$ cat src/rtl/vga_sync_gen_if.sv
// -----------------------------------------------------------------------------
// vga_sync_gen_if
// Bundle between the VGA timing stage, its upstream pixel source and the pins.
//   rgb_in      : colour for the presented coordinate, {R,G,B} 4 bits each
//   pix_x/pix_y : current horizontal / vertical counter
//   pix_de      : presented coordinate lies inside the visible area
//   pix_tick    : one-clk strobe on the last clk of each pixel period
//   frame_start : one-clk pulse after the counters load (0,0)
//   Hsync/Vsync : active-low syncs, registered
//   vgaRed/vgaGreen/vgaBlue : registered, blanked colour
// master = timing generator side, slave = pixel source / pin side.
// -----------------------------------------------------------------------------
interface vga_sync_gen_if;
  logic [11:0] rgb_in;
  logic [9:0]  pix_x;
  logic [9:0]  pix_y;
  logic        pix_de;
  logic        pix_tick;
  logic        frame_start;
  logic        Hsync;
  logic        Vsync;
  logic [3:0]  vgaRed;
  logic [3:0]  vgaGreen;
  logic [3:0]  vgaBlue;

  modport master (
    input  rgb_in,
    output pix_x, pix_y, pix_de, pix_tick, frame_start,
    output Hsync, Vsync, vgaRed, vgaGreen, vgaBlue
  );

  modport slave (
    output rgb_in,
    input  pix_x, pix_y, pix_de, pix_tick, frame_start,
    input  Hsync, Vsync, vgaRed, vgaGreen, vgaBlue
  );
endinterface

$ cat src/rtl/vga_sync_gen.sv
// -----------------------------------------------------------------------------
// vga_sync_gen
// Divides the system clock into a pixel strobe, runs the horizontal and
// vertical counters, publishes the current coordinate to the pixel source and
// registers syncs plus blanked colour so the pins lag the coordinate by
// exactly one pixel period.
// Ports:
//   clk : system clock
//   rst : asynchronous, active-high reset
//   vga : vga_sync_gen_if.master (pixel-source handshake and VGA pins)
// -----------------------------------------------------------------------------
module vga_sync_gen #(
  parameter int CLK_DIV  = 4,
  parameter int H_ACTIVE = 640,
  parameter int H_FP     = 16,
  parameter int H_SYNC   = 96,
  parameter int H_BP     = 48,
  parameter int V_ACTIVE = 480,
  parameter int V_FP     = 10,
  parameter int V_SYNC   = 2,
  parameter int V_BP     = 33
) (
  input  logic          clk,
  input  logic          rst,
  vga_sync_gen_if.master vga
);

  localparam int DIV_W   = (CLK_DIV > 1) ? $clog2(CLK_DIV) : 1;
  localparam int H_TOTAL = H_ACTIVE + H_FP + H_SYNC + H_BP;
  localparam int V_TOTAL = V_ACTIVE + V_FP + V_SYNC + V_BP;

  localparam logic [DIV_W-1:0] DIV_LAST = DIV_W'(CLK_DIV - 1);
  localparam logic [9:0] H_LAST   = 10'(H_TOTAL - 1);
  localparam logic [9:0] V_LAST   = 10'(V_TOTAL - 1);
  localparam logic [9:0] H_VIS    = 10'(H_ACTIVE);
  localparam logic [9:0] V_VIS    = 10'(V_ACTIVE);
  localparam logic [9:0] HS_BEG   = 10'(H_ACTIVE + H_FP);
  localparam logic [9:0] HS_END   = 10'(H_ACTIVE + H_FP + H_SYNC);
  localparam logic [9:0] VS_BEG   = 10'(V_ACTIVE + V_FP);
  localparam logic [9:0] VS_END   = 10'(V_ACTIVE + V_FP + V_SYNC);

  // State
  logic [DIV_W-1:0] div_q, div_d;
  logic [9:0]       h_q, h_d;
  logic [9:0]       v_q, v_d;
  logic             hs_q, hs_d;
  logic             vs_q, vs_d;
  logic             fs_q, fs_d;
  logic [3:0]       chan_q [3];
  logic [3:0]       chan_d [3];

  // Decodes of the current coordinate
  logic tick;
  logic h_wrap;
  logic v_wrap;
  logic de;
  logic hs_active;
  logic vs_active;

  assign tick      = (div_q == DIV_LAST);
  assign h_wrap    = (h_q == H_LAST);
  assign v_wrap    = (v_q == V_LAST);
  assign de        = (h_q < H_VIS) && (v_q < V_VIS);
  assign hs_active = (h_q >= HS_BEG) && (h_q < HS_END);
  assign vs_active = (v_q >= VS_BEG) && (v_q < VS_END);

  // Counters, syncs and frame marker
  always_comb begin
    div_d = div_q + DIV_W'(1);  // power-of-two divider, wraps on its own
    h_d   = h_q;
    v_d   = v_q;
    hs_d  = hs_q;
    vs_d  = vs_q;
    fs_d  = 1'b0;
    if (tick) begin
      // Syncs describe the coordinate whose period is ending, which keeps
      // them aligned with the colour captured on the same edge.
      hs_d = !hs_active;
      vs_d = !vs_active;
      if (h_wrap) begin
        h_d = '0;
        if (v_wrap) begin
          v_d  = '0;
          fs_d = 1'b1;  // counters are loading (0,0) on this edge
        end else begin
          v_d = v_q + 10'd1;
        end
      end else begin
        h_d = h_q + 10'd1;
      end
    end
  end

  // Colour capture, one 4-bit channel per slice of rgb_in ({R,G,B} MSB first)
  genvar gi;
  generate
    for (gi = 0; gi < 3; gi++) begin : g_chan
      always_comb begin
        chan_d[gi] = chan_q[gi];
        if (tick) begin
          chan_d[gi] = de ? vga.rgb_in[11-4*gi -: 4] : 4'h0;
        end
      end

      always_ff @(posedge clk or posedge rst) begin
        if (rst) begin
          chan_q[gi] <= 4'h0;
        end else begin
          chan_q[gi] <= chan_d[gi];
        end
      end
    end
  endgenerate

  always_ff @(posedge clk or posedge rst) begin
    if (rst) begin
      div_q <= '0;
      h_q   <= '0;
      v_q   <= '0;
      hs_q  <= 1'b1;
      vs_q  <= 1'b1;
      fs_q  <= 1'b0;
    end else begin
      div_q <= div_d;
      h_q   <= h_d;
      v_q   <= v_d;
      hs_q  <= hs_d;
      vs_q  <= vs_d;
      fs_q  <= fs_d;
    end
  end

  // Coordinate side: the counters are published as-is
  assign vga.pix_x       = h_q;
  assign vga.pix_y       = v_q;
  assign vga.pix_de      = de;
  assign vga.pix_tick    = tick;
  assign vga.frame_start = fs_q;

  // Pin side
  assign vga.Hsync    = hs_q;
  assign vga.Vsync    = vs_q;
  assign vga.vgaRed   = chan_q[0];
  assign vga.vgaGreen = chan_q[1];
  assign vga.vgaBlue  = chan_q[2];

endmodule

$ cat src/flat_wrapper.sv
// flat-port wrapper written by rule: the top's interface ports become plain ports
module vga_sync_gen_flat 
#(
  parameter int CLK_DIV  = 4,
  parameter int H_ACTIVE = 640,
  parameter int H_FP     = 16,
  parameter int H_SYNC   = 96,
  parameter int H_BP     = 48,
  parameter int V_ACTIVE = 480,
  parameter int V_FP     = 10,
  parameter int V_SYNC   = 2,
  parameter int V_BP     = 33
)
  (clk, rst, vga_rgb_in, vga_pix_x, vga_pix_y, vga_pix_de, vga_pix_tick, vga_frame_start, vga_Hsync, vga_Vsync, vga_vgaRed, vga_vgaGreen, vga_vgaBlue);
  vga_sync_gen_if vga_i ();
  input  logic clk;
  input  logic rst;
  input wire logic [$bits(vga_i.rgb_in)-1:0] vga_rgb_in;
  output wire logic [$bits(vga_i.pix_x)-1:0] vga_pix_x;
  output wire logic [$bits(vga_i.pix_y)-1:0] vga_pix_y;
  output wire logic [$bits(vga_i.pix_de)-1:0] vga_pix_de;
  output wire logic [$bits(vga_i.pix_tick)-1:0] vga_pix_tick;
  output wire logic [$bits(vga_i.frame_start)-1:0] vga_frame_start;
  output wire logic [$bits(vga_i.Hsync)-1:0] vga_Hsync;
  output wire logic [$bits(vga_i.Vsync)-1:0] vga_Vsync;
  output wire logic [$bits(vga_i.vgaRed)-1:0] vga_vgaRed;
  output wire logic [$bits(vga_i.vgaGreen)-1:0] vga_vgaGreen;
  output wire logic [$bits(vga_i.vgaBlue)-1:0] vga_vgaBlue;
  assign vga_i.rgb_in = vga_rgb_in;
  assign vga_pix_x = vga_i.pix_x;
  assign vga_pix_y = vga_i.pix_y;
  assign vga_pix_de = vga_i.pix_de;
  assign vga_pix_tick = vga_i.pix_tick;
  assign vga_frame_start = vga_i.frame_start;
  assign vga_Hsync = vga_i.Hsync;
  assign vga_Vsync = vga_i.Vsync;
  assign vga_vgaRed = vga_i.vgaRed;
  assign vga_vgaGreen = vga_i.vgaGreen;
  assign vga_vgaBlue = vga_i.vgaBlue;
  vga_sync_gen #(.CLK_DIV(CLK_DIV), .H_ACTIVE(H_ACTIVE), .H_FP(H_FP), .H_SYNC(H_SYNC), .H_BP(H_BP), .V_ACTIVE(V_ACTIVE), .V_FP(V_FP), .V_SYNC(V_SYNC), .V_BP(V_BP)) u_core (.clk(clk), .rst(rst), .vga(vga_i));
endmodule
$ cat config.mk
export PLATFORM = asap7
export DESIGN_NAME = vga_sync_gen_flat
export DESIGN_NICKNAME = d
export VERILOG_FILES = /design/src/rtl/vga_sync_gen_if.sv /design/src/rtl/vga_sync_gen.sv /design/src/flat_wrapper.sv
export SDC_FILE = /design/constraint.sdc
export NUM_CORES = 1
export LEC_CHECK = 0
export ABC_AREA = 1
export BUFFER_PORTS_ARGS = -buffer_cell BUFx3_ASAP7_75t_R
export CORE_MARGIN = 1
export CORE_UTILIZATION = 50
export CORNER = TC
export DETAILED_ROUTE_END_ITERATION = 10
export GPL_ROUTABILITY_DRIVEN = 0
export PLACE_DENSITY = 0.85
export SLEW_MARGIN = 10
export SYNTH_ARGS = -nofsm -noshare
export SYNTH_HDL_FRONTEND = slang
export SYNTH_SLANG_ARGS = --single-unit
export TNS_END_PERCENT = 50
$ cat constraint.sdc
# times in ps, capacitances in fF
create_clock -name clk -period 350 [get_ports clk]
set_clock_uncertainty 10 [all_clocks]
set_input_delay 105 -clock clk [delete_from_list [all_inputs] [get_ports clk]]
set_output_delay 105 -clock clk [all_outputs]
set_load 0.5 [all_outputs]
$ cat asap7_excerpts/config.mk
# Excerpt of asap7/config.mk
# A value set with ?= is a default, which the design's own settings replace.
export DONT_USE_CELLS          = *x1p*_ASAP7* *xp*_ASAP7*
export DONT_USE_CELLS          += SDF* ICG*
export PLACE_DENSITY ?= 0.60
export MIN_ROUTING_LAYER       ?= M2
export MIN_CLK_ROUTING_LAYER   ?= M4
export MAX_ROUTING_LAYER       ?= M7
$ cat asap7_excerpts/tech.lef
# Excerpt of asap7/lef/asap7_tech_1x_201209.lef
LAYER M2
  TYPE ROUTING ;
  DIRECTION HORIZONTAL ;
  WIDTH 0.018 ;
  PITCH 0.045 0.036 ;
END M2
LAYER M3
  TYPE ROUTING ;
  DIRECTION VERTICAL ;
  PITCH 0.036 ;
  WIDTH 0.018 ;
END M3
LAYER M4
  TYPE ROUTING ;
  DIRECTION HORIZONTAL ;
  PITCH 0.048 ;
  WIDTH 0.024 ;
END M4
LAYER M5
  TYPE ROUTING ;
  DIRECTION VERTICAL ;
  PITCH 0.048 ;
  WIDTH 0.024 ;
END M5
LAYER M6
  TYPE ROUTING ;
  DIRECTION HORIZONTAL ;
  PITCH 0.064 ;
  WIDTH 0.032 ;
END M6
LAYER M7
  TYPE ROUTING ;
  DIRECTION VERTICAL ;
  PITCH 0.064 ;
  WIDTH 0.032 ;
  TYPE ROUTING ;
  DIRECTION VERTICAL ;
END M7
# Excerpt of asap7/lef/asap7sc7p5t_28_R_1x_220121a.lef
SITE asap7sc7p5t
  CLASS CORE ;
  SIZE 0.054 BY 0.270 ;
END asap7sc7p5t
$ cat asap7_excerpts/setRC.tcl
# Excerpt of asap7/setRC.tcl
# Resistance in kohm and capacitance in fF, per um of wire. Final timing uses extracted values instead.
set_layer_rc -layer M2 -resistance 4.62311E-02 -capacitance 1.84542E-01
set_layer_rc -layer M3 -resistance 3.63251E-02 -capacitance 1.53955E-01
set_layer_rc -layer M4 -resistance 2.03083E-02 -capacitance 1.89434E-01
set_layer_rc -layer M5 -resistance 1.93005E-02 -capacitance 1.71593E-01
set_layer_rc -layer M6 -resistance 1.18619E-02 -capacitance 1.76146E-01
set_layer_rc -layer M7 -resistance 1.25311E-02 -capacitance 1.47030E-01
set_wire_rc -signal -resistance 3.23151E-02 -capacitance 1.73323E-01
set_wire_rc -clock -resistance 5.13971E-02 -capacitance 1.44549E-01
$ cat asap7_excerpts/cells.lib
/* Excerpt of the cell library that the flow read, with its values unchanged. It holds, for a
   selection of cell families, the type with the most instances after synthesis (run 1). Some cells
   of the worst setup path after synthesis (run 1) are included. Delay tables are given for some
   arcs of that path, cut to the rows and columns near its slews and loads. Further tables are
   examples, with their first few index points only. All files have the units and conditions of the
   first. Other cells, attributes and tables are omitted. */
/* asap7/lib/NLDM/asap7sc7p5t_INVBUF_RVT_TT_nldm_220122.lib.gz */
library (asap7sc7p5t_INVBUF_RVT_TT_nldm_211120) {
  delay_model : table_lookup;
  capacitive_load_unit (1,ff);
  leakage_power_unit : "1pW";
  time_unit : "1ps";
  voltage_unit : "1V";
  input_threshold_pct_fall : 50;
  input_threshold_pct_rise : 50;
  nom_temperature : 25;
  nom_voltage : 0.7;
  output_threshold_pct_fall : 50;
  output_threshold_pct_rise : 50;
  slew_lower_threshold_pct_fall : 10;
  slew_lower_threshold_pct_rise : 10;
  slew_upper_threshold_pct_fall : 90;
  slew_upper_threshold_pct_rise : 90;
  operating_conditions (PVT_0P7V_25C) {
    process : 1;
    temperature : 25;
    voltage : 0.7;
  }
  lu_table_template (delay_template_7x7_x1) {
    variable_1 : input_net_transition;
    variable_2 : total_output_net_capacitance;
  }
  cell (BUFx6f_ASAP7_75t_R) {
    area : 0.1458;
    pin (Y) {
      direction : output;
      function : "A";
      timing () {
        related_pin : "A";
        timing_sense : positive_unate;
        timing_type : combinational;
        cell_rise (delay_template_7x7_x1) {
          index_1 ("20, 40, 80");
          index_2 ("5.76, 11.52");
          values ( \
            "22.1322, 26.3731", \
            "27.1907, 31.4782", \
            "34.1041, 38.4662" \
          );
        }
      }
    }
    pin (A) {
      direction : input;
      capacitance : 1.20287;
    }
  }
  cell (INVx1_ASAP7_75t_R) {
    area : 0.04374;
    leakage_power () {
      value : 51.1588;
    }
    pin (Y) {
      direction : output;
      function : "!A";
    }
    pin (A) {
      direction : input;
      capacitance : 0.619928;
    }
  }
  cell (INVx2_ASAP7_75t_R) {
    area : 0.05832;
    pin (Y) {
      direction : output;
      function : "!A";
      timing () {
        related_pin : "A";
        timing_sense : negative_unate;
        timing_type : combinational;
        cell_fall (delay_template_7x7_x1) {
          index_1 ("10, 20, 40");
          index_2 ("1.44, 2.88");
          values ( \
            "7.30973, 9.83937", \
            "9.59509, 12.9774", \
            "12.5998, 17.2747" \
          );
        }
      }
    }
    pin (A) {
      direction : input;
      capacitance : 1.19281;
    }
  }
}
/* asap7/lib/NLDM/asap7sc7p5t_OA_RVT_TT_nldm_211120.lib.gz */
library (asap7sc7p5t_OA_RVT_TT_nldm_211120) {
  cell (OAI21x1_ASAP7_75t_R) {
    area : 0.11664;
    leakage_power () {
      value : 140.085;
    }
    pin (Y) {
      direction : output;
      function : "(!A1 * !A2) + (!B)";
    }
    pin (A1) {
      direction : input;
      capacitance : 1.1124;
    }
    pin (A2) {
      direction : input;
      capacitance : 0.952497;
    }
    pin (B) {
      direction : input;
      capacitance : 1.25069;
    }
  }
}
/* asap7/lib/NLDM/asap7sc7p5t_SEQ_RVT_TT_nldm_220123.lib */
library (asap7sc7p5t_SEQ_RVT_TT_nldm_220123) {
  lu_table_template (delay_template_7x7) {
    variable_1 : input_net_transition;
    variable_2 : total_output_net_capacitance;
  }
  power_lut_template (passive_power_template_7x1) {
    variable_1 : input_transition_time;
  }
  cell (DFFASRHQNx1_ASAP7_75t_R) {
    area : 0.37908;
    leakage_power () {
      value : 288.555;
    }
    pin (QN) {
      direction : output;
      function : "IQN";
      timing () {
        related_pin : "CLK";
        timing_sense : non_unate;
        timing_type : rising_edge;
        cell_fall (delay_template_7x7) {
          index_1 ("5, 10");
          index_2 ("2.88, 5.76");
          values ( \
            "67.2161, 80.6453", \
            "68.9454, 82.3745" \
          );
        }
      }
    }
    pin (CLK) {
      direction : input;
      capacitance : 0.462899;
      internal_power () {
        when : "(!D * !RESETN * !SETN * !QN)";
        rise_power (passive_power_template_7x1) {
          index_1 ("5, 10, 20");
          values ( \
            "0.267014, 0.264108, 0.259228" \
          );
        }
      }
    }
    pin (D) {
      direction : input;
      capacitance : 0.561679;
    }
    pin (RESETN) {
      direction : input;
      capacitance : 0.73979;
    }
    pin (SETN) {
      direction : input;
      capacitance : 1.07945;
    }
    ff (IQN,IQNN) {
      clear : "!SETN";
      clocked_on : "CLK";
      next_state : "!D";
      preset : "!RESETN";
    }
  }
}
/* asap7/lib/NLDM/asap7sc7p5t_SIMPLE_RVT_TT_nldm_211120.lib.gz */
library (asap7sc7p5t_SIMPLE_RVT_TT_nldm_211120) {
  lu_table_template (delay_template_7x7_x1) {
    variable_1 : input_net_transition;
    variable_2 : total_output_net_capacitance;
  }
  cell (NAND2x1_ASAP7_75t_R) {
    area : 0.08748;
    leakage_power () {
      value : 91.2355;
    }
    pin (Y) {
      direction : output;
      function : "(!A) + (!B)";
      timing () {
        related_pin : "B";
        timing_sense : negative_unate;
        timing_type : combinational;
        cell_fall (delay_template_7x7_x1) {
          index_1 ("20, 40");
          index_2 ("1.44, 2.88, 5.76");
          values ( \
            "13.1088, 17.7457, 25.9856", \
            "16.8992, 23.1671, 32.7547" \
          );
        }
      }
    }
    pin (A) {
      direction : input;
      capacitance : 0.990183;
    }
    pin (B) {
      direction : input;
      capacitance : 0.990331;
    }
  }
  cell (NAND2x2_ASAP7_75t_R) {
    area : 0.1458;
    pin (Y) {
      direction : output;
      function : "(!A) + (!B)";
      timing () {
        related_pin : "B";
        timing_sense : negative_unate;
        timing_type : combinational;
        cell_rise (delay_template_7x7_x1) {
          index_1 ("20, 40");
          index_2 ("2.88, 5.76, 11.52");
          values ( \
            "16.9193, 22.8014, 34.3481", \
            "22.6464, 30.0821, 42.0118" \
          );
        }
      }
    }
    pin (A) {
      direction : input;
      capacitance : 1.92205;
    }
    pin (B) {
      direction : input;
      capacitance : 2.03952;
    }
  }
  cell (NOR2x2_ASAP7_75t_R) {
    area : 0.1458;
    pin (Y) {
      direction : output;
      function : "(!A * !B)";
      timing () {
        related_pin : "B";
        timing_sense : negative_unate;
        timing_type : combinational;
        cell_rise (delay_template_7x7_x1) {
          index_1 ("20, 40, 80, 160");
          index_2 ("1.44, 2.88, 5.76");
          values ( \
            "12.4282, 16.01, 21.7877", \
            "15.8227, 20.4957, 27.949", \
            "20.1114, 26.5314, 36.6688", \
            "25.5267, 34.1195, 47.5992" \
          );
        }
      }
    }
    pin (A) {
      direction : input;
      capacitance : 1.93079;
    }
    pin (B) {
      direction : input;
      capacitance : 2.05083;
    }
  }
  cell (OR3x1_ASAP7_75t_R) {
    area : 0.08748;
    pin (Y) {
      direction : output;
      function : "(A) + (B) + (C)";
      timing () {
        related_pin : "A";
        timing_sense : positive_unate;
        timing_type : combinational;
        cell_fall (delay_template_7x7_x1) {
          index_1 ("20, 40");
          index_2 ("1.44, 2.88, 5.76");
          values ( \
            "33.2429, 39.1567, 49.4658", \
            "38.7962, 44.7739, 55.0552" \
          );
        }
      }
    }
    pin (A) {
      direction : input;
      capacitance : 0.591509;
    }
    pin (B) {
      direction : input;
      capacitance : 0.553062;
    }
    pin (C) {
      direction : input;
      capacitance : 0.553348;
    }
  }
}
# Cells and area after synthesis (run 1), for the excerpt's cell types

Cells by type:

| library cell     | number | area of all instances (um^2) |
|---|---|---|
| INVx1            | 40     | 1.750 |
| DFFASRHQNx1      | 37     | 14.026 |
| OAI21x1          | 33     | 3.849 |
| NAND2x1          | 26     | 2.274 |
| NOR2x2           | 7      | 1.021 |
| NAND2x2          | 5      | 0.729 |
| INVx2            | 4      | 0.233 |
| BUFx6f           | 1      | 0.146 |
| OR3x1            | 1      | 0.087 |
| other types (18) | 83     | 9.390 |
| all cells        | 237    | 33.505 |

# Worst setup path after synthesis (run 1), arc by arc

Ideal clock, no wire load.

Kind: register -> output
Clock arrival at the launching flip-flop: 0.0 ps

Arc by arc:

| library cell | arc       | edges        | slew at the input (ps) | fanout | load (fF) | arc delay (ps) |
|---|---|---|---|---|---|---|
| DFFASRHQNx1  | CLK to QN | rise to fall | 0.0                    | 4      | 4.79      | 74.4 |
| NOR2x2       | B to Y    | fall to rise | 50.3                   | 3      | 2.71      | 21.4 |
| NAND2x1      | B to Y    | rise to fall | 26.6                   | 3      | 2.44      | 18.0 |
| OR3x1        | A to Y    | fall to fall | 22.1                   | 2      | 2.66      | 38.8 |
| NAND2x2      | B to Y    | fall to rise | 25.1                   | 4      | 4.06      | 21.0 |
| BUFx6f       | A to Y    | rise to rise | 28.5                   | 10     | 9.77      | 27.2 |
| INVx2        | A to Y    | rise to fall | 19.0                   | 1      | 0.50      | 7.2 |

Arrival: 208.0 ps
Required time: 235.0 ps
Slack: 27.0 ps

==> run summary, run 1 <==
Max Freq -> 2.80 GHz
P&R area growth vs syn -> 28.4%
Iter 0 DRT Violations -> 9
Post-synthesis cell count -> 237
Crit share post-route -> 1.02
Hold Path Sink -> u_core.vga.Hsync$_DFFE_PP1P_
Most common cell in the synthesized netlist -> INVx1
Data required, critical path -> 235 ps
Row cnt -> 30
Static Leak -> 36.4 nW
Synth Warn # -> 1
Finished Layout Cells -> 403
Synthesized cell area -> 33.5 µm²
Final slew viol count -> 0
Post-detail-place hpwl -> 452 µm
Final wirelength -> 592 µm
Setup CP Type -> register to output pin
Vias in the first global route -> 2258
Reg-to-Reg End -> u_core.vga.pix_x[8]$_DFFE_PP0P_
Clock sink count -> 37
Via density -> 5.73
TritonCTS clock tree -> done
Clock latency on the worst-skew pair -> 55 ps
Cell taking the most area after synthesis -> DFFASRHQNx1
Post-route DRC -> 0
Rel. slew slack -> 0.565
DR pass1 iterations -> 2
Flops & latches, synth -> 37
CTS root buffer -> BUFx2
VDD IR-drop max -> 1.60 mV
Tmin final -> 357 ps
Post-synth ARST share -> 1.00
CTS buffer count -> 5
Setup violations, final -> 1
Worst Min Path Start -> u_core.vga.Hsync$_DFFE_PP1P_
Max Root-Sink Buffers -> 2
Post-placement cell count -> 383
Type of the most critical hold path -> register to register
Final nets -> 356
Sequential share of the synthesized area -> 0.419
Avg WL per Cell -> 1.47 µm
Unrepaired setup endpoints after global routing -> true
Synth top area cells -> DFFASRHQNx1 42%, OAI21x1 11%, NAND2x1 6.8%, XOR2x2 5.3%, INVx1 5.2%
Die ar. -> 104 µm²
Setup_tns -> -7.02 ps
M4 WL -> 63 µm
Yosys cell types -> 27
Final cell utilization of the core -> 0.651
First-pass GRT wire length -> 1020 µm
Reg2Reg Setup Slack -> 66 ps
H-tree levels -> 2
Top Ports -> 51
Mapped Avg Cell Area -> 0.141 µm²
Violations in the final reports -> negative setup slack
DRT M2 WL -> 209 µm
Largest net degree at the start of global routing -> 17
Initial Utilization -> 0.507
Final worst slack -> -7.02 ps
Reg clk slew, reported paths -> 39 ps
Synth top area share -> 0.419
Worst setup SP type -> register
Final hold violations -> 0
Total global routing overflow -> 0
FF-to-FF Start -> u_core.div_q[0]$_DFF_PP0_
Max-Cap Viols -> 0
CP max FO -> 2
Synth cell count leaders -> 40 x INVx1, 37 x DFFASRHQNx1, 33 x OAI21x1, 26 x NAND2x1, 20 x NOR2x1
Slew at the pin closest to its max-slew limit -> 139 ps
CP Data Arrival Time -> 242 ps
Hold Path Depth -> 1
Reg2reg path depth -> 6
WL M3 -> 293 µm
CP Capture Type -> output pin
# fillers -> 337
GRT Util Overall -> 0.0768
Detail Route Antenna Nets -> 0
Width of the chip -> 10.2 µm
Vias -> 2308
Total core area -> 66.0 µm²
Fraction of layout cells with a size suffix above 1 -> 0.338
Die H -> 10.2 µm
Power per cell area -> 3910 nW/µm²
Most used DFF post-synth -> DFFASRHQNx1
Status -> finished, violations left
# port buffers -> 50
Antenna diode count -> 0
routing by layer:
layer | GRT usage | part of all wire
M6 | 0 | 0
M7 | 0 | 0
M5 | 0.0281 | 0.042
M3 | 0.157 | 0.49
M4 | 0.0266 | 0.11
M2 | 0.164 | 0.35
sequential cells by signal, summed over array words and instances (netlist names):
register,flops
u_core.vga.Hsync,1
u_core.vga.pix_y,10
u_core.vga.frame_start,1
u_core.vga.vgaBlue,4
u_core.vga.vgaRed,4
u_core.vga.Vsync,1
u_core.div_q,2
u_core.vga.vgaGreen,4
u_core.vga.pix_x,10
critical path: stages (launching register included):
cell and delay (ps):
DFFASRHQNx1 77, NOR2x2 20, NAND2x2 11, OR3x1 37, NAND2x2 17, INVx2 8
BUFx3 16
worst max-delay path by stage:
stage	start	to	slack (ps)	cells past startpoint
floorplan	u_core.vga.pix_y[7]$_DFFE_PP0P_	vga_pix_de	27	6
global placement	u_core.vga.pix_y[7]$_DFFE_PP0P_	vga_pix_de	37	6
detailed placement	u_core.vga.pix_y[7]$_DFFE_PP0P_	vga_pix_de	34	6
CTS	u_core.vga.pix_y[7]$_DFFE_PP0P_	vga_pix_de	-8	6
global route	u_core.vga.pix_y[6]$_DFFE_PP0P_	vga_pix_de	-17	6
finish	u_core.vga.pix_y[6]$_DFFE_PP0P_	vga_pix_de	-7	6
cell usage in the layout, fill, tap and decap left out, types with 3 or more instances in the layout:
| master | instances |
|---|---|
| AND2x2 | 3 |
| NAND2x1 | 25 |
| INVx2 | 4 |
| BUFx2 | 5 |
| NOR3x1 | 6 |
| INVx1 | 40 |
| OAI21x1 | 33 |
| BUFx3 | 68 |
| XOR2x2 | 11 |
| TIEHIx1 | 37 |
| NOR2x2 | 7 |
| DFFASRHQNx1 | 37 |
| INVx3 | 4 |
| AOI21x1 | 6 |
| NOR2x1 | 20 |
| NAND2x2 | 6 |
| NAND3x1 | 4 |
| AO21x1 | 15 |
where the power goes:
group / switching [W] / internal [W]
clock: 0.0000463 / 0.0000191
combinational: 0.00000924 / 0.00000831
sequential: 0.00000115 / 0.0000840
kinds of logic (layout without fill, tap and decap cells):
group	after synthesis	count (layout)	share of synthesized area
AOI/OAI and AO/OA	56	56	0.182
xor gates and xnor gates	11	11	0.0527
buffers and inverters	55	125	0.0883
DFF	37	37	0.419
other	1	37	0.00131
and+or+nand+nor	77	77	0.257
repair_timing:
item                       in CTS  in global routing
resized for setup               1                  1
pin swaps                       3                  2
hold buffers                    0                  0
setup endpoints to repair       1                  1
setup buffers                   9                  3
per-stage QoR:
step / area, µm² / setup WS (ps) / hold WS (ps) / power (W)
4_1_cts: 42.6 / -8.08 / 47.1 / 0.000169
2_1_floorplan: 35.1 / 27.0 / 46.4 / 0.0000973
3_5_place_dp: 41.2 / 34.0 / 49.3 / 0.000106
5_1_grt: 43.0 / -16.7 / 50.4 / 0.000174
6_report: 43.0 / -7.02 / 47.6 / 0.000168
3_3_place_gp: 41.2 / 36.6 / 48.4 / 0.000106
area by class of cell:
| cell class | count | area (µm²) | area share |
|---|---|---|---|
| clock inverter | 3 | 0.262 | 0.00610 |
| clock buffer | 5 | 0.365 | 0.00847 |
| timing repair buffer | 68 | 5.95 | 0.138 |
| inverter | 49 | 2.41 | 0.0559 |
| multi-input combinational | 144 | 16.7 | 0.387 |
| tie | 37 | 1.62 | 0.0376 |
| tap | 60 | 1.75 | 0.0407 |
| sequential | 37 | 14.0 | 0.326 |
No activity file was read; power rests on OpenSTA's default activity.
==> inputs of run 2 (changes only) <==
- CORE_ASPECT_RATIO: unset -> 1.1
==> run summary, run 2 (same netlist as run 1, synthesis figures left out) <==
Fraction of layout cells with a size suffix above 1 -> 0.343
Type of the most critical hold path -> register to register
Via density -> 5.59
Width of the chip -> 9.80 µm
Finished Layout Cells -> 406
Max Freq -> 2.84 GHz
Final hold violations -> 0
First-pass GRT wire length -> 999 µm
Die H -> 10.6 µm
Largest net degree at the start of global routing -> 16
CP Data Arrival Time -> 237 ps
Rel. slew slack -> 0.592
DRT M2 WL -> 223 µm
Max-Cap Viols -> 0
Vias -> 2268
CTS buffer count -> 5
Total global routing overflow -> 0
Post-placement cell count -> 385
Hold-fix buffers at CTS -> 0
Power per cell area -> 3880 nW/µm²
VDD IR-drop max -> 1.49 mV
H-tree levels -> 2
Setup violations, final -> 1
Max Root-Sink Buffers -> 2
Post-route DRC -> 0
Most frequent cells in the layout -> 70 x BUFx3, 40 x INVx1, 37 x DFFASRHQNx1, 37 x TIEHIx1, 33 x OAI21x1
Final nets -> 358
CTS root buffer -> BUFx2
Total core area -> 65.1 µm²
Violations in the final reports -> negative setup slack
Die ar. -> 104 µm²
Final slew viol count -> 0
Avg WL per Cell -> 1.46 µm
Clock latency on the worst-skew pair -> 51 ps
Static Leak -> 36.8 nW
Vias in the first global route -> 2234
Crit path largest cell delay -> 76 ps
Worst setup SP type -> register
Final worst slack -> -1.71 ps
Final wirelength -> 592 µm
Top Ports -> 51
Row cnt -> 31
Final cell utilization of the core -> 0.664
WL M3 -> 301 µm
# fillers -> 344
Commonest non-fill, non-tap cell in the layout -> BUFx3
Setup CP Type -> register to output pin
Crit path cell chain -> NOR2x2, NAND2x2, OR3x1, NAND2x2, INVx2, BUFx3
Iter 0 DRT Violations -> 13
Clock sink count -> 37
TritonCTS clock tree -> done
Reg clk slew, reported paths -> 32 ps
Data required, critical path -> 235 ps
Initial Utilization -> 0.515
Unrepaired setup endpoints after global routing -> true
Antenna diode count -> 0
CP most frequent cell -> NAND2x2
Slew at the pin closest to its max-slew limit -> 131 ps
Status -> finished, violations left
Total Power -> 0.000168 W
Setup_tns -> -1.71 ps
CP max stage cell -> DFFASRHQNx1
Post-detail-place hpwl -> 458 µm
# port buffers -> 50
Crit share post-route -> 1.00
Tmin final -> 352 ps
P&R area growth vs syn -> 28.9%
CP max FO -> 2
M4 WL -> 52 µm
CP Capture Type -> output pin
GRT Util Overall -> 0.0739
DR pass1 iterations -> 4
Detail Route Antenna Nets -> 0
Worst hold margin -> 48.4 ps
[run 2: power breakdown]
part	switching, W	total [W]	internal [W]
clock network	0.0000380	0.0000649	0.0000270
logic	0.00000917	0.0000173	0.00000810
registers	0.00000117	0.0000855	0.0000843
[run 2: routing by layer]
layer / global-route usage / vias to the layer above / part of all wire
M2: 0.153 / 1210 / 0.38
M4: 0.0270 / 25 / 0.088
M5: 0.0173 / 0 / 0.025
M6: 0 / 0 / 0
M7: 0 / - / 0
M3: 0.161 / 130 / 0.51
M1: - / 903 / -
[run 2: worst paths after layout]
path / endpoint / startpoint / cells past startpoint / slack [ps]
worst max-delay path: vga_pix_de / u_core.vga.pix_y[7]$_DFFE_PP0P_ / 6 / -2
worst min-delay path: u_core.vga.Hsync$_DFFE_PP1P_ / u_core.vga.Hsync$_DFFE_PP1P_ / 1 / 48
worst max register to register: u_core.vga.pix_x[9]$_DFFE_PP0P_ / u_core.div_q[0]$_DFF_PP0_ / 6 / 82
worst min register to register: u_core.vga.Hsync$_DFFE_PP1P_ / u_core.vga.Hsync$_DFFE_PP1P_ / 1 / 48
max in group asynchronous: u_core.vga.vgaBlue[0]$_DFFE_PP0P_ / rst / 3 / 180
min in group asynchronous: u_core.vga.pix_y[1]$_DFFE_PP0P_ / rst / 2 / 67
[run 2: area by class of cell]
cell class | count | area [µm²] | area share
Tie cell | 37 | 1.62 | 0.0375
Inverter | 49 | 2.41 | 0.0557
Sequential cell | 37 | 14.0 | 0.325
Multi-Input combinational cell | 144 | 16.6 | 0.384
Tap cell | 62 | 1.81 | 0.0418
Timing Repair Buffer | 70 | 6.12 | 0.142
Clock buffer | 7 | 0.612 | 0.0142
[run 2: critical path: cells and delay by family (launching register included)]
kind / cells / cell delay, ps
flops: 1 / 76
buf+inv: 2 / 24
simple gates: 4 / 84
[run 2: stage by stage]
step	instance area, µm²	setup slack (ps)
CTS	42.7	-6.13
finish	43.2	-1.71
floorplan	35.1	27.0
global placement	41.2	36.1
global route	43.2	-12.4
detailed placement	41.2	32.9
[run 2: timing repair]
item,4_1_cts,5_1_grt
setup endpoints to repair,1,1
setup buffers,9,5
resized for setup,1,2
pin swaps,3,2
